$ cat config.mk
export PLATFORM = ihp-sg13g2
export DESIGN_NAME = seq_alu_acc
export DESIGN_NICKNAME = d
export VERILOG_FILES = /design/src/rtl/seq_alu_acc.sv
export SDC_FILE = /design/constraint.sdc
export NUM_CORES = 1
export LEC_CHECK = 0
export BUFFER_PORTS_ARGS = -buffer_cell sg13g2_buf_2
export CELL_PAD_IN_SITES_DETAIL_PLACEMENT = 0
export CELL_PAD_IN_SITES_GLOBAL_PLACEMENT = 2
export CORE_ASPECT_RATIO = 2
export CORE_MARGIN = 20
export CORE_UTILIZATION = 39
export CTS_CLUSTER_DIAMETER = 30
export DETAILED_ROUTE_END_ITERATION = 12
export PLACE_DENSITY_LB_ADDON = 0.1
export SYNTH_ARGS = -nofsm -noshare
export SYNTH_HDL_FRONTEND = slang
export SYNTH_SLANG_ARGS = --single-unit
$ cat constraint.sdc
create_clock -name clk -period 2.5 [get_ports clk]
set_input_delay 0.25 -clock clk [delete_from_list [all_inputs] [get_ports clk]]
set_output_delay 0.25 -clock clk [all_outputs]
set_load 0.05 [all_outputs]
$ cat src/rtl/seq_alu_acc.sv
// Accumulator ALU with valid/ready handshake. Single-cycle logic/arith ops plus
// iterative shift-add MUL and restoring DIV; registered error code with sticky flag.
module seq_alu_acc #(
    parameter int WIDTH  = 16,
    parameter bit SAT_EN = 1'b0
) (
    input  logic             clk,
    input  logic             rst,
    input  logic             op_valid,
    output logic             op_ready,
    input  logic [3:0]       opcode,
    input  logic             load,
    input  logic [WIDTH-1:0] a_in,
    input  logic [WIDTH-1:0] b_in,
    output logic [WIDTH-1:0] acc_out,
    output logic             done,
    output logic             busy,
    output logic [1:0]       err_code,
    output logic             err_sticky
);

    // state   | meaning
    // IDLE    | ready; single-cycle ops complete at the accept edge
    // MUL_RUN | shift-add multiply, one bit of B per cycle
    // DIV_RUN | restoring divide, one quotient bit per cycle
    // FINISH  | one-cycle done pulse for multi-cycle ops
    typedef enum logic [1:0] {IDLE, MUL_RUN, DIV_RUN, FINISH} state_t;

    localparam int         CW     = $clog2(WIDTH + 1);
    localparam logic [3:0] OP_NOP = 4'd0, OP_AND = 4'd1, OP_NAND = 4'd2, OP_OR  = 4'd3,
                           OP_NOR = 4'd4, OP_XOR = 4'd5, OP_XNOR = 4'd6, OP_NOT = 4'd7,
                           OP_DIV = 4'd8, OP_ADD = 4'd9, OP_SUB  = 4'd10, OP_MUL = 4'd11,
                           OP_SHL = 4'd12, OP_SHR = 4'd13;

    state_t           state, state_nxt;
    logic [CW-1:0]    cnt;
    logic [WIDTH-1:0] op_a, op_b, work;
    logic             accept;
    logic [WIDTH-1:0] a_sel, sum, dif, sat_val, sc_res;
    logic [1:0]       sc_err;
    logic [WIDTH-1:0] mul_work_nxt, div_rem_nxt, div_q_nxt;
    logic [WIDTH:0]   rem_sh, rem_dif;
    logic             div_ge;

    assign accept  = op_valid & (state == IDLE);
    assign a_sel   = load ? a_in : acc_out;
    assign sum     = a_sel + b_in;
    assign dif     = a_sel - b_in;
    assign sat_val = a_sel[WIDTH-1] ? {1'b1, {(WIDTH-1){1'b0}}} : {1'b0, {(WIDTH-1){1'b1}}};

    always_comb begin
        sc_res = acc_out;
        sc_err = 2'd0;
        case (opcode)
            OP_NOP:  sc_res = acc_out;
            OP_AND:  sc_res = a_sel & b_in;
            OP_NAND: sc_res = ~(a_sel & b_in);
            OP_OR:   sc_res = a_sel | b_in;
            OP_NOR:  sc_res = ~(a_sel | b_in);
            OP_XOR:  sc_res = a_sel ^ b_in;
            OP_XNOR: sc_res = ~(a_sel ^ b_in);
            OP_NOT:  sc_res = ~a_sel;
            OP_ADD: begin
                sc_res = sum;
                if ((a_sel[WIDTH-1] == b_in[WIDTH-1]) && (sum[WIDTH-1] != a_sel[WIDTH-1])) begin
                    sc_err = 2'd2;
                    sc_res = SAT_EN ? sat_val : sum;
                end
            end
            OP_SUB: begin
                sc_res = dif;
                if ((a_sel[WIDTH-1] != b_in[WIDTH-1]) && (dif[WIDTH-1] != a_sel[WIDTH-1])) begin
                    sc_err = 2'd2;
                    sc_res = SAT_EN ? sat_val : dif;
                end
            end
            OP_SHL:  sc_res = {a_sel[WIDTH-2:0], 1'b0};
            OP_SHR:  sc_res = {1'b0, a_sel[WIDTH-1:1]};
            OP_DIV, OP_MUL: sc_res = acc_out;
            default: sc_err = 2'd3;
        endcase
    end

    // op_a doubles as shifted multiplicand (MUL) and dividend/quotient shift register (DIV)
    assign mul_work_nxt = op_b[0] ? work + op_a : work;
    assign rem_sh       = {work, op_a[WIDTH-1]};
    assign rem_dif      = rem_sh - {1'b0, op_b};
    assign div_ge       = ~rem_dif[WIDTH];
    assign div_rem_nxt  = div_ge ? rem_dif[WIDTH-1:0] : rem_sh[WIDTH-1:0];
    assign div_q_nxt    = {op_a[WIDTH-2:0], div_ge};

    always_comb begin
        state_nxt = state;
        op_ready  = 1'b0;
        busy      = 1'b0;
        unique case (state)
            IDLE: begin
                op_ready = 1'b1;
                if (accept) begin
                    if (opcode == OP_MUL)      state_nxt = MUL_RUN;
                    else if (opcode == OP_DIV) state_nxt = (b_in == '0) ? FINISH : DIV_RUN;
                end
            end
            MUL_RUN, DIV_RUN: begin
                busy = 1'b1;
                if (cnt == CW'(1)) state_nxt = FINISH;
            end
            FINISH: state_nxt = IDLE;
        endcase
    end

    always_ff @(posedge clk) begin
        if (rst) begin
            state      <= IDLE;
            cnt        <= '0;
            op_a       <= '0;
            op_b       <= '0;
            work       <= '0;
            acc_out    <= '0;
            err_code   <= 2'd0;
            err_sticky <= 1'b0;
            done       <= 1'b0;
        end else begin
            state <= state_nxt;
            done  <= 1'b0;
            case (state)
                IDLE: if (accept) begin
                    op_a <= a_sel;
                    op_b <= b_in;
                    work <= '0;
                    cnt  <= CW'(WIDTH);
                    if (opcode == OP_DIV && b_in == '0) begin
                        err_code   <= 2'd1;
                        err_sticky <= 1'b1;
                        done       <= 1'b1;
                    end else if (opcode != OP_DIV && opcode != OP_MUL) begin
                        acc_out    <= sc_res;
                        err_code   <= sc_err;
                        err_sticky <= err_sticky | (sc_err != 2'd0);
                        done       <= 1'b1;
                    end
                end
                MUL_RUN: begin
                    work <= mul_work_nxt;
                    op_a <= {op_a[WIDTH-2:0], 1'b0};
                    op_b <= {1'b0, op_b[WIDTH-1:1]};
                    cnt  <= cnt - CW'(1);
                    if (cnt == CW'(1)) begin
                        acc_out  <= mul_work_nxt;
                        err_code <= 2'd0;
                        done     <= 1'b1;
                    end
                end
                DIV_RUN: begin
                    work <= div_rem_nxt;
                    op_a <= div_q_nxt;
                    cnt  <= cnt - CW'(1);
                    if (cnt == CW'(1)) begin
                        acc_out  <= div_q_nxt;
                        err_code <= 2'd0;
                        done     <= 1'b1;
                    end
                end
                default: ;
            endcase
        end
    end

endmodule

=== Yosys cells after proc, flatten, opt, wreduce, memory -nomap -nowiden ===
Index checks and enable logic that the tools add are counted.
Widths: inputs -> output; s select.

* Logic and storage cells: 118
* Input port bits: 40
* Output and inout bits: 22
* Flip-flop bits (word level): 75

* Bitwise logic cells: 10
* Reduce and logical (&&, ||, !) cells: 21
* Equality and inequality tests: 32
* Mux-type cells: 41
* $add $sub $neg: 5

{| class="wikitable"
|+ Operator list
! operator !! number
|-
| $mux 16 || 11
|-
| $pmux 16 s11 || 1
|-
| $pmux 16 s3 || 3
|-
| $not 16->16 || 4
|-
| $add 16x16->16 || 2
|-
| $pmux 16 s2 || 1
|-
| $eq 4x4->1 const B || 6
|-
| $mux 2 || 10
|-
| $sub 17x16->17 || 1
|-
| $and 16x16->16 || 1
|-
| $eq 4x3->1 const B || 4
|-
| $logic_not 16->1 || 1
|-
| $or 16x16->16 || 1
|-
| $sub 16x16->16 || 1
|-
| $xor 16x16->16 || 1
|-
| $ne 12x1->1 const B || 1
|-
| $pmux 2 s3 || 2
|-
| $reduce_or 12->1 || 1
|-
| $pmux 5 s2 || 1
|-
| $mux 1 || 9
|-
| $eq 4x2->1 const B || 2
|-
| $ne 2x2->1 const B || 4
|-
| $ne 4x4->1 const B || 2
|-
| $reduce_bool 2->1 || 4
|-
| 24 further kinds || 35
|}

=== Logic depth before layout (Yosys ltp) ===
Gate-level depths: netlist (run 1).

* Depth in word-level cells: 10
* Mapped depth: 17
* Depth with buffers taken out: 12

=== Least setup slack after synthesis (run 1) ===
OpenSTA, ideal clock, no wires.

* Path kind: input-to-reg
* Start: input port load
* End: register err_sticky
* Arrival: 2.087 ns
* Setup time: 0.125 ns
* Path buffers: 4
* Setup slack: 0.288 ns
* Data required time: 2.375 ns
* Cell stages on the path: 16
* Cell sequence: buf_8 -> buf_2 -> mux2_1 -> buf_4 -> a22oi_1 -> o21ai_1 -> o21ai_1 -> nand3_1 -> a221oi_1 -> buf_2 -> a21oi_1 -> or4_1 -> a22oi_1 -> mux2_1 -> nor4_1 -> nor3_1

* Cells in the longest elaborated chain, start to end: 10
* Elaborated cells between the ends (all ways): 16
* Those cells by class: 2 x add/sub; 4 x eq/ne; 6 x mux; 1 x bitwise; 3 x reduce/logical

{| class="wikitable"
|+ Ends and longest elaborated chain
! what !! RTL line !! RTL
|-
| from (decl) || 12 || <nowiki>input logic load,</nowiki>
|-
| $mux 16 * || 46 || <nowiki>assign a_sel = load ? a_in : acc_out;</nowiki>
|-
| $add 16x16->16 / $sub 16x16->16 (equally long branches) || 47, 48 ||
|-
| $ne 1x1->1 (on tied branches) || 65, 72 ||
|-
| $logic_and 1x1->1 (on tied branches) || 65, 72 ||
|-
| $mux 2 (on tied branches) || 65, 72 ||
|-
| $pmux 2 s3 * || 54 || <nowiki>case (opcode)</nowiki>
|-
| $reduce_bool 2->1 * || 139 || <nowiki>err_sticky <= err_sticky | (sc_err != 2'd0);</nowiki>
|-
| $or 1x1->1 * || 139 ||
|-
| $mux 1 * || 136 || <nowiki>end else if (opcode != OP_DIV && opcode != OP_MUL) begin</nowiki>
|-
| $mux 1 * || 132 || <nowiki>if (opcode == OP_DIV && b_in == '0) begin</nowiki>
|-
| to (signal assigned) || 139 ||
|-
| to (decl) || 19 || <nowiki>output logic err_sticky</nowiki>
|}

Mark *: on every way between the ends. The rest lies on a longest branch, timed or not. The select of a mux whose other input is x is not followed.
A chain may end at the register's enable or synchronous reset.

=== Worst setup path in the final report (run 1) ===
* Start: input port load
* End: register acc_out[15]

* Cells in the longest elaborated chain, start to end: 8
* Elaborated cells between the ends (all ways): 15
* Those cells by class: 2 x add/sub; 6 x mux; 7 x bitwise

{| class="wikitable"
|+ Ends and longest elaborated chain
! what !! RTL line !! RTL
|-
| $mux 16 * || 46 ||
|-
| parallel branches: the longest is 2 deep, another holds $sub 16x16->16 || -- ||
|-
| $pmux 16 s11 * || 54 ||
|-
| $mux 16 * || 136 ||
|-
| $mux 16 * || 132 ||
|-
| $mux 16 * || 127 || <nowiki>IDLE: if (accept) begin</nowiki>
|-
| $pmux 16 s3 * || 126 || <nowiki>case (state)</nowiki>
|-
| to (signal assigned) || 137 || <nowiki>acc_out <= sc_res;</nowiki>
|-
| to (signal assigned) || 149 || <nowiki>acc_out <= mul_work_nxt;</nowiki>
|-
| to (signal assigned) || 159 || <nowiki>acc_out <= div_q_nxt;</nowiki>
|-
| to (decl) || 15 || <nowiki>output logic [WIDTH-1:0] acc_out,</nowiki>
|}

Every way passes the cells marked *. The select of a mux whose other input is x is not followed.

==> results of run 1 <==
[sequential cells by signal, summed over array words and instances (netlist names)]
| register | count |
|---|---|
| done | 1 |
| work | 16 |
| acc_out | 16 |
| op_a | 16 |
| cnt | 5 |
| op_b | 16 |
| err_sticky | 1 |
| err_code | 2 |
| state | 2 |
[layout by cell type, fill, tap and decap left out, drive strengths merged]
cell type,instances
buf,332
nor2,212
a21oi,140
nand2,135
o21ai,127
dfrbpq,75
tiehi,75
nor3,62
xnor2,62
inv,58
a221oi,54
a22oi,53
nand3,47
nand2b,34
nor2b,28
xor2,27
a21o,25
and2,24
mux2,22
nor4,21
nand4,18
or2,14
and3,9
nand3b,8
or3,7
or4,6
and4,2
[cell type report]
type / instances / area [sq um] / area share
flip-flops and latches: 75 / 3670 / 0.194
tie cells: 75 / 544 / 0.0287
clock inverters: 5 / 27.2 / 0.00144
clock buffers: 17 / 771 / 0.0407
multi-input cells: 1137 / 11100 / 0.587
repair buffers: 315 / 2520 / 0.133
inverters: 53 / 292 / 0.0154
[Yosys cell counts, types with 33 or more instances]
cell type	instances
a21oi_1	136
nor2_1	212
nand2_1	135
buf_1	122
nor3_1	62
dfrbpq_1	75
inv_1	51
a221oi_1	54
nand3_1	47
o21ai_1	127
xnor2_1	62
a22oi_1	53
nand2b_1	33
[layer usage]
metal / up-vias / wire length [um] / share of wire / track usage
Metal4: 4 / 4290 / 0.082 / 0.00474
Metal5: - / 40 / 0.00076 / 0
Metal1: 5422 / - / - / -
Metal3: 528 / 18200 / 0.35 / 0.138
Metal2: 5161 / 30000 / 0.57 / 0.338
[power groups by stage]
stage,registers (mW),logic [mW],clock network [mW]
6_report,2.01,2.27,1.43
3_3_place_gp,2.02,2.19,0
5_1_grt,2.03,2.50,1.49
3_5_place_dp,2.03,2.20,0
2_1_floorplan,2.00,1.62,0
4_1_cts,2.01,2.21,1.45
[how the worst max path moves through the flow]
stage            start     endpoint  slack, ns  cells past startpoint
4_1_cts        op_b[1]      work[5]       0.04                     16
6_report          load  acc_out[15]       0.16                     15
3_3_place_gp      load  acc_out[15]      -0.07                     15
5_1_grt           load  acc_out[15]       0.02                     15
2_1_floorplan     load   err_sticky       0.29                     16
3_5_place_dp      load  acc_out[15]      -0.15                     15
[logic make-up (layout without fill, tap and decap cells)]
| family | after synthesis | count (layout) | share of synthesized area |
|---|---|---|---|
| buffers and inverters | 211 | 390 | 0.106 |
| AOI/OAI and AO/OA | 399 | 399 | 0.249 |
| other | 1 | 75 | 0.000439 |
| and+or+nand+nor | 627 | 627 | 0.320 |
| xor gates and xnor gates | 89 | 89 | 0.0782 |
| muxes | 22 | 22 | 0.0242 |
| DFF | 75 | 75 | 0.222 |
[worst reg2reg max path: cells and delay by family, from the launching register on]
family,cells,stage delay [ns]
AOI/OAI and AO/OA,7,0.88
xor gates and xnor gates,1,0.12
buffers and inverters,5,0.59
DFF,1,0.19
and+or+nand+nor,4,0.43
[what timing repair did]
action,CTS,global route
hold buffers,0,0
endpoints found under the setup margin,0,19
setup buffers,0,17
gates resized for setup,0,10
==> results_dict.tcl, run 1 <==
set metrics [dict create \
    initial_utilization 0.397 \
    ys_top_cells_by_area "dfrbpq_1 22%, nor2_1 9.3%, a21oi_1 7.5%" \
    drive_above_1_share 0.0793 \
    clock_path_buffers 2 \
    firstDrtPassIters 5 \
    p_sw_frac 0.348 \
    clk_latency_ns 0.22 \
    switching_power_mw 1.99 \
    synth_cells 1424 \
    path_clk_slew_ns 0.02 \
    holdPathStages 2 \
    reg2reg_to "work[0]" \
    die_x_um 186 \
    routedWlPerCell_um 31.3 \
    crit_path_max_incr_delay_ns 0.24 \
    max_freq_mhz 427 \
    cts.sinks 75 \
    skew_ns 0.00479 \
    intPower_mw 3.72 \
    grt_pass1_vias 9992 \
    crit_chain "buf_2, buf_8, mux2_1, a22oi_1, nand3_1, o21ai_1, or4_1, buf_1, and3_1, a21oi_1, nor2b_1, xor2_1, o21ai_1, a221oi_1, a21oi_1" \
    yosysTopAreaCell "dfrbpq_1" \
    preCtsSetupSlack_ns -0.149 \
    r2r_cells 17 \
    drv_slew 0 \
    rrSetupSlack_ns 0.18 \
    dp_hpwl_um 44200 \
    yosysTopAreaCellShare 0.222 \
    layout.nets 1714 \
    drc_errors 0 \
    rsz0062_at_grt "no" \
    vdd_drop_max_v 0.00415 \
    ant_nets 0 \
    ios 62 \
    tightest_slew_ns 0.432 \
    final.setup.tns_ns 0 \
    crit_fanout 8 \
    dieArea_sq_um 61400 \
    hp-class "input port to flop" \
    maxCapViolations 0 \
    gp_congestion 0.477 \
    synth_seq_cells 75 \
    period_share 0.936 \
    ys_seq_area_frac 0.222 \
    antenna_found_initial 0 \
    utilization 0.455 \
    wl_um 52500 \
    r2r-start "work[1]" \
    cts_made_buffers 17 \
    powerDensity_nw_per_um2 301 \
    placed_area_sq_um 18000 \
    design_area_sq_um 18900 \
    drv_fanout 1 \
    routed_via_density 6.63 \
    status "complete, but fails checks" \
    core-area_sq_um 41600 \
    grt_start_max_net_pins 17 \
    root_buffer "buf_16" \
    grt_overflow 0 \
    whs_ns 0.225 \
    synth_area_sq_um 16500 \
    ctsHtreeMaxLevel 4 \
    violations "max-fanout violations" \
    cp.buffers_inverters 3 \
    p_clk_frac 0.250 \
    dr.first_iter.drc_count 838 \
    avgSynthCellArea_sq_um 11.6 \
    row_count 76 \
    power_frac_seq 0.353 \
    power_frac_comb 0.397 \
    worstSetupStartpointType "input port" \
    fin_crit_ns 2.34 \
    crit_type "input port to flop" \
    die_y_um 331 \
    yosys_warnings 1 \
    finalNonFillerCells 1677 \
    endpoint_kind "flop" \
    nWellTaps 0 \
    slowest_stage "mux2_1" \
    grt_first_pass_wirelength_um 76000 \
    leakage_nw 1460 \
    diodes 0 \
    setup_viol 0 \
    final.setup.worst_slack_ns 0.160 \
    worstPathRequired_ns 2.60 \
    fillers 2814 \
    crit_arrival_ns 2.44 \
    worstHoldStart "rst" \
    power_mw 5.71 \
    hold_viol_final 0 \
    dp_cells 1639 \
    vias 11115 \
    min_to "op_a[9]" \
    tritoncts "done" \
    synthDistinctLibCells 38 \
    slew_headroom 0.828 \
    grtUsageTotal 0.114 \
    synth_ff_type "dfrbpq_1" \
    critPathTopFamily "compound AO/OA/AOI/OAI gates" \
    port_buffers 61 \
    area_delta_synth_final_pct 14.7 \
]
Note: power is estimated with default switching activity, not from simulation.
==> inputs of run 2 (changes only) <==
==> constraint.sdc (replaced) <==
create_clock -name clk -period 2.5 [get_ports clk]
set_input_delay 0.5 -clock clk [delete_from_list [all_inputs] [get_ports clk]]
set_output_delay 0.5 -clock clk [all_outputs]
set_load 0.05 [all_outputs]
==> run 2 against run 1 <==
The flow still finishes with violations (max-fanout violations). Register-to-register slack got worse by 0.10 ns. Total power grew 1.3%. Clock power about the same. Count of clock-buffer cells in the layout stayed put. Design area grew 3.0%. Utilization increased by 1.4 points. Fmax shrank 3.4%. Final cell count increased by 3.2%. Sequential cell count stayed put. Sequential power about the same. Setup slack worse by 0.083 ns. Routed wire length down 0.46%. Largest cell class unchanged. Highest routed layer is now Metal4.
==> results_dict.tcl, run 2 (synthesis gave the netlist of run 1 again) <==
set metrics [dict create \
    drv_slew 0 \
    drc_errors 0 \
    final_cell_mix "257 x buf_1, 210 x nor2_1, 132 x nand2_1, 132 x a21oi_1, 127 x o21ai_1" \
    reg2reg_to "work[10]" \
    grt_start_max_net_pins 17 \
    firstDrtPassIters 4 \
    ant_nets 0 \
    drv_fanout 1 \
    p_clk_frac 0.248 \
    hp-class "flop to flop" \
    ios 62 \
    clock_path_buffers 2 \
    die_y_um 331 \
    hold_buffers 0 \
    antenna_found_initial 0 \
    dp_hpwl_um 43900 \
    maxCapViolations 0 \
    final_common_cell "buf_1" \
    skew_ns 0.0124 \
    worstHoldStart "err_code[0]" \
    dr.first_iter.drc_count 845 \
    nWellTaps 0 \
    min_to "err_code[0]" \
    clk_latency_ns 0.23 \
    wl_metal2_um 29400 \
    utilization 0.469 \
    grt_first_pass_wirelength_um 76100 \
    worstPathRequired_ns 2.59 \
    row_count 76 \
    gp_congestion 0.479 \
    dr_wl_metal4_um 5010 \
    holdPathStages 2 \
    die_x_um 186 \
    initial_utilization 0.397 \
    rrSetupSlack_ns 0.08 \
    path_clk_slew_ns 0.03 \
    r2r-start "op_b[1]" \
    fillers 2793 \
    vias 11154 \
    area_delta_synth_final_pct 18.1 \
    cp.buffers_inverters 5 \
    grt_overflow 0 \
    slew_headroom 0.814 \
    fin_crit_ns 2.42 \
    dieArea_sq_um 61400 \
    routed.top_layer "Metal4" \
    core-area_sq_um 41600 \
    tightest_slew_ns 0.465 \
    r2r_cells 17 \
    routedWlPerCell_um 30.2 \
    wl_metal3_um 17900 \
    crit_arrival_ns 2.51 \
    root_buffer "buf_16" \
    intPower_mw 3.79 \
    tritoncts "done" \
    vdd_drop_max_v 0.00509 \
    period_share 0.969 \
    crit_path_max_incr_delay_ns 0.18 \
    crit_chain "nand2b_2, a221oi_1, buf_2, o21ai_1, a221oi_1, buf_2, a21o_2, nand4_1, buf_4, a221oi_1, or3_1, buf_8, buf_2, a21oi_2, xor2_1, nand2_2, a221oi_1" \
    slowest_stage "dfrbpq_1" \
    worstSetupStartpointType "flop" \
    cts_made_buffers 17 \
    status "complete, but fails checks" \
    crit_type "flop to flop" \
    endpoint_kind "flop" \
    drive_above_1_share 0.0896 \
    powerDensity_nw_per_um2 296 \
    switching_power_mw 2.00 \
    grt_pass1_vias 10132 \
    leakage_nw 1430 \
    power_mw 5.79 \
    max_freq_mhz 413 \
    wl_um 52200 \
    setup_viol 0 \
    diodes 0 \
    grtUsageTotal 0.114 \
    port_buffers 61 \
    violations "max-fanout violations" \
    routed_via_density 6.45 \
    power_frac_seq 0.347 \
    ctsHtreeMaxLevel 4 \
    hold_viol_final 0 \
    critPathTopFamily "compound AO/OA/AOI/OAI gates" \
    rsz0062_at_grt "yes" \
    cts.sinks 75 \
    p_sw_frac 0.345 \
    power_frac_comb 0.405 \
    crit_top_cell "a221oi_1" \
    crit_fanout 8 \
    layout.nets 1767 \
]
[run 2: worst max-delay path by stage]
stage | cells after the start | end | from
6_report | 17 | work[10] | op_b[1]
5_1_grt | 23 | work[9] | op_b[1]
4_1_cts | 15 | acc_out[15] | load
3_5_place_dp | 16 | err_sticky | load
3_3_place_gp | 16 | err_sticky | load
2_1_floorplan | 16 | err_sticky | load
[run 2: power groups by stage]
stage	Clock [mW]	Sequential (mW)	Combinational (mW)
3_5_place_dp	0	2.02	2.25
3_3_place_gp	0	2.02	2.24
2_1_floorplan	0	2.00	1.62
4_1_cts	1.46	2.01	2.26
6_report	1.44	2.01	2.34
5_1_grt	1.51	2.03	2.58
[run 2: per-stage QoR]
| stage | worst slack [ns] | cells | setup TNS [ns] | instance area (sq um) | hold WS [ns] |
|---|---|---|---|---|---|
| 2_1_floorplan | 0.0380 | 1498 | 0 | 17100 | 0.289 |
| 3_3_place_gp | -0.227 | 1687 | -1.49 | 18400 | 0.313 |
| 3_5_place_dp | -0.288 | 1687 | -2.00 | 18400 | 0.312 |
| 4_1_cts | 0.00623 | 1710 | 0 | 19300 | 0.319 |
| 5_1_grt | -0.0817 | 1730 | -0.852 | 19500 | 0.331 |
| 6_report | 0.0770 | 1730 | 0 | 19500 | 0.323 |
[run 2: timing repair]
item / in CTS / in global routing
hold endpoints to repair: 0 / 0
gates resized for setup: 0 / 22
setup buffers: 1 / 20
pin swaps: 1 / 38
endpoints found under the setup margin: 2 / 22
[run 2: metal layers]
metal | vias to the layer above | track usage
Metal1 | 5535 | -
Metal2 | 5082 | 0.337
Metal3 | 537 | 0.136
Metal4 | 0 | 0.00722
Metal5 | - | 0
[run 2: layout make-up]
type | instances | area (sq um) | share of cell area
Tie cell | 75 | 544 | 0.0279
Sequential cell | 75 | 3670 | 0.188
Multi-Input combinational cell | 1137 | 11200 | 0.572
Timing Repair Buffer | 368 | 3040 | 0.156
Clock buffer | 17 | 771 | 0.0395
Inverter | 53 | 292 | 0.0150
Clock inverter | 5 | 27.2 | 0.00139
[run 2: worst min-delay path: stages, from the launching register on]
cell	delay, ns
dfrbpq_1	0.18
a21oi_1	0.07
nor2_1	0.04
==> inputs of run 3 (changes only) <==
- CORE_UTILIZATION: 39 -> 42
- clock period: 2.5 -> 3 ns (I/O delays scaled with it)
==> run 3 against run 2 <==
The flow still finishes with violations (max-fanout violations). Non-clock buffer count shrank 131. Sequential cell count is the same. Utilization grew 0.54 points. Combinational power shrank 24%. Sequential share of layout area grew 1.3 points. Clock skew shrank 0.0031 ns. Design area shrank 6.4%. Routed wire length shrank 3.5%. Setup slack gained 0.27 ns. Register-to-register slack gained 0.30 ns.
==> results_dict.tcl, run 3 (synthesis gave the netlist of run 1 again) <==
set metrics [dict create \
    port_buffers 61 \
    skew_ns 0.00931 \
    grt_overflow 0 \
    r2r_cells 14 \
    layout.nets 1636 \
    r2r-start "work[0]" \
    period_share 0.884 \
    crit_fanout 8 \
    dr_wl_metal4_um 4760 \
    cts_resized 0 \
    endpoint_kind "flop" \
    final_cell_mix "212 x nor2_1, 163 x buf_1, 136 x a21oi_1" \
    ctsHtreeMaxLevel 4 \
    initial_utilization 0.429 \
    holdPathStages 2 \
    grt_first_pass_wirelength_um 75200 \
    cp.buffers_inverters 4 \
    area_delta_synth_final_pct 10.6 \
    routedWlPerCell_um 31.5 \
    diodes 0 \
    wl_metal2_um 28500 \
    antenna_found_initial 0 \
    crit_path_max_incr_delay_ns 0.22 \
    grt_start_max_net_pins 17 \
    worstPathRequired_ns 3.18 \
    powerDensity_nw_per_um2 253 \
    dr.first_iter.drc_count 1013 \
    drv_slew 0 \
    grt_pass1_vias 9941 \
    crit_type "input port to flop" \
    grtUsageTotal 0.117 \
    clk_latency_ns 0.31 \
    tightest_slew_ns 0.483 \
    post-cts-setup-buffer-count 0 \
    drive_above_1_share 0.0638 \
    final_common_cell "nor2_1" \
    final.setup.tns_ns 0 \
    ios 62 \
    fin_crit_ns 2.65 \
    path_depth 16 \
    slew_headroom 0.807 \
    setup_viol 0 \
    worstSetupStartpointType "input port" \
    maxCapViolations 0 \
    worstHoldStart "err_code[0]" \
    violations "max-fanout violations" \
    gp_congestion 0.503 \
    rrSetupSlack_ns 0.38 \
    core-area_sq_um 38500 \
    cts_made_buffers 17 \
    hold_buffers 0 \
    hp-class "flop to flop" \
    wl_um 50400 \
    nWellTaps 0 \
    min_to "err_code[0]" \
    slowest_stage "a22oi_1" \
    path_clk_slew_ns 0.03 \
    whs_ns 0.319 \
    ant_nets 0 \
    utilization 0.474 \
    max_freq_mhz 377 \
    clock_path_buffers 2 \
    row_count 73 \
    reg2reg_to "work[12]" \
    dieArea_sq_um 57800 \
    firstDrtPassIters 4 \
    leakage_nw 1310 \
    vias 10803 \
    dp_hpwl_um 42400 \
    root_buffer "buf_8" \
    tritoncts "done" \
    drc_errors 0 \
    routed_via_density 6.76 \
    drv_fanout 1 \
    crit_arrival_ns 2.83 \
    status "complete, but fails checks" \
    rsz0062_at_grt "no" \
    die_x_um 180 \
    cts.sinks 75 \
    hold_viol_final 0 \
    wl_metal3_um 17100 \
    crit_chain "buf_2, buf_8, buf_1, nor4_1, nand2b_1, a221oi_1, o21ai_1, nand3_1, a221oi_1, buf_2, a21oi_1, or4_1, a22oi_1, mux2_1, nor4_1, nor3_1" \
    die_y_um 321 \
    vdd_drop_max_v 0.00808 \
    critPathTopFamily "simple AND/OR/NAND/NOR gates" \
]
## run 3: cell types whose count changed in the layout (fill, tap and decap cells not counted), sizes merged
cell	before	now
buf	385	254
## run 3: power breakdown
group,internal [mW],switching [mW]
sequential,1.55,0.132
clock,0.803,0.356
combinational,0.654,1.12
## run 3: worst min-delay path: stages (launching register included)
cell and delay (ns):
dfrbpq_1 0.18, a21oi_1 0.07, nor2_1 0.03
## run 3: cell type report
type | count | area, sq um
fill | 2556 | 20300
multi-input combinational | 1137 | 11100
timing repair buffer | 237 | 1890
inverter | 53 | 292
sequential | 75 | 3670
clock inverter | 5 | 27.2
clock buffer | 17 | 749
tie | 75 | 544
## run 3: worst max path at each step
stage / startpoint / to / slack (ns)
floorplan: load / err_sticky / 0.44
global placement: load / err_sticky / 0.11
detailed placement: load / acc_out[15] / 0.06
CTS: load / acc_out[15] / 0.39
global route: work[0] / work[4] / 0.13
finish: load / err_sticky / 0.35
## run 3: routing by layer
| metal | GRT usage | part of all wire | up-vias |
|---|---|---|---|
| Metal2 | 0.350 | 0.57 | 4949 |
| Metal3 | 0.138 | 0.34 | 566 |
| Metal1 | - | - | 5278 |
| Metal4 | 0.0106 | 0.094 | 10 |
| Metal5 | 0 | 0.0019 | - |
## run 3: through the flow
stage | area [sq um] | std cells | setup slack [ns] | total power [mW]
6_report | 18300 | 1599 | 0.348 | 4.62
5_1_grt | 18300 | 1599 | 0.133 | 4.88
4_1_cts | 18300 | 1599 | 0.389 | 4.62
3_5_place_dp | 17500 | 1577 | 0.0627 | 3.45
3_3_place_gp | 17500 | 1577 | 0.109 | 3.43
2_1_floorplan | 17100 | 1498 | 0.438 | 3.01
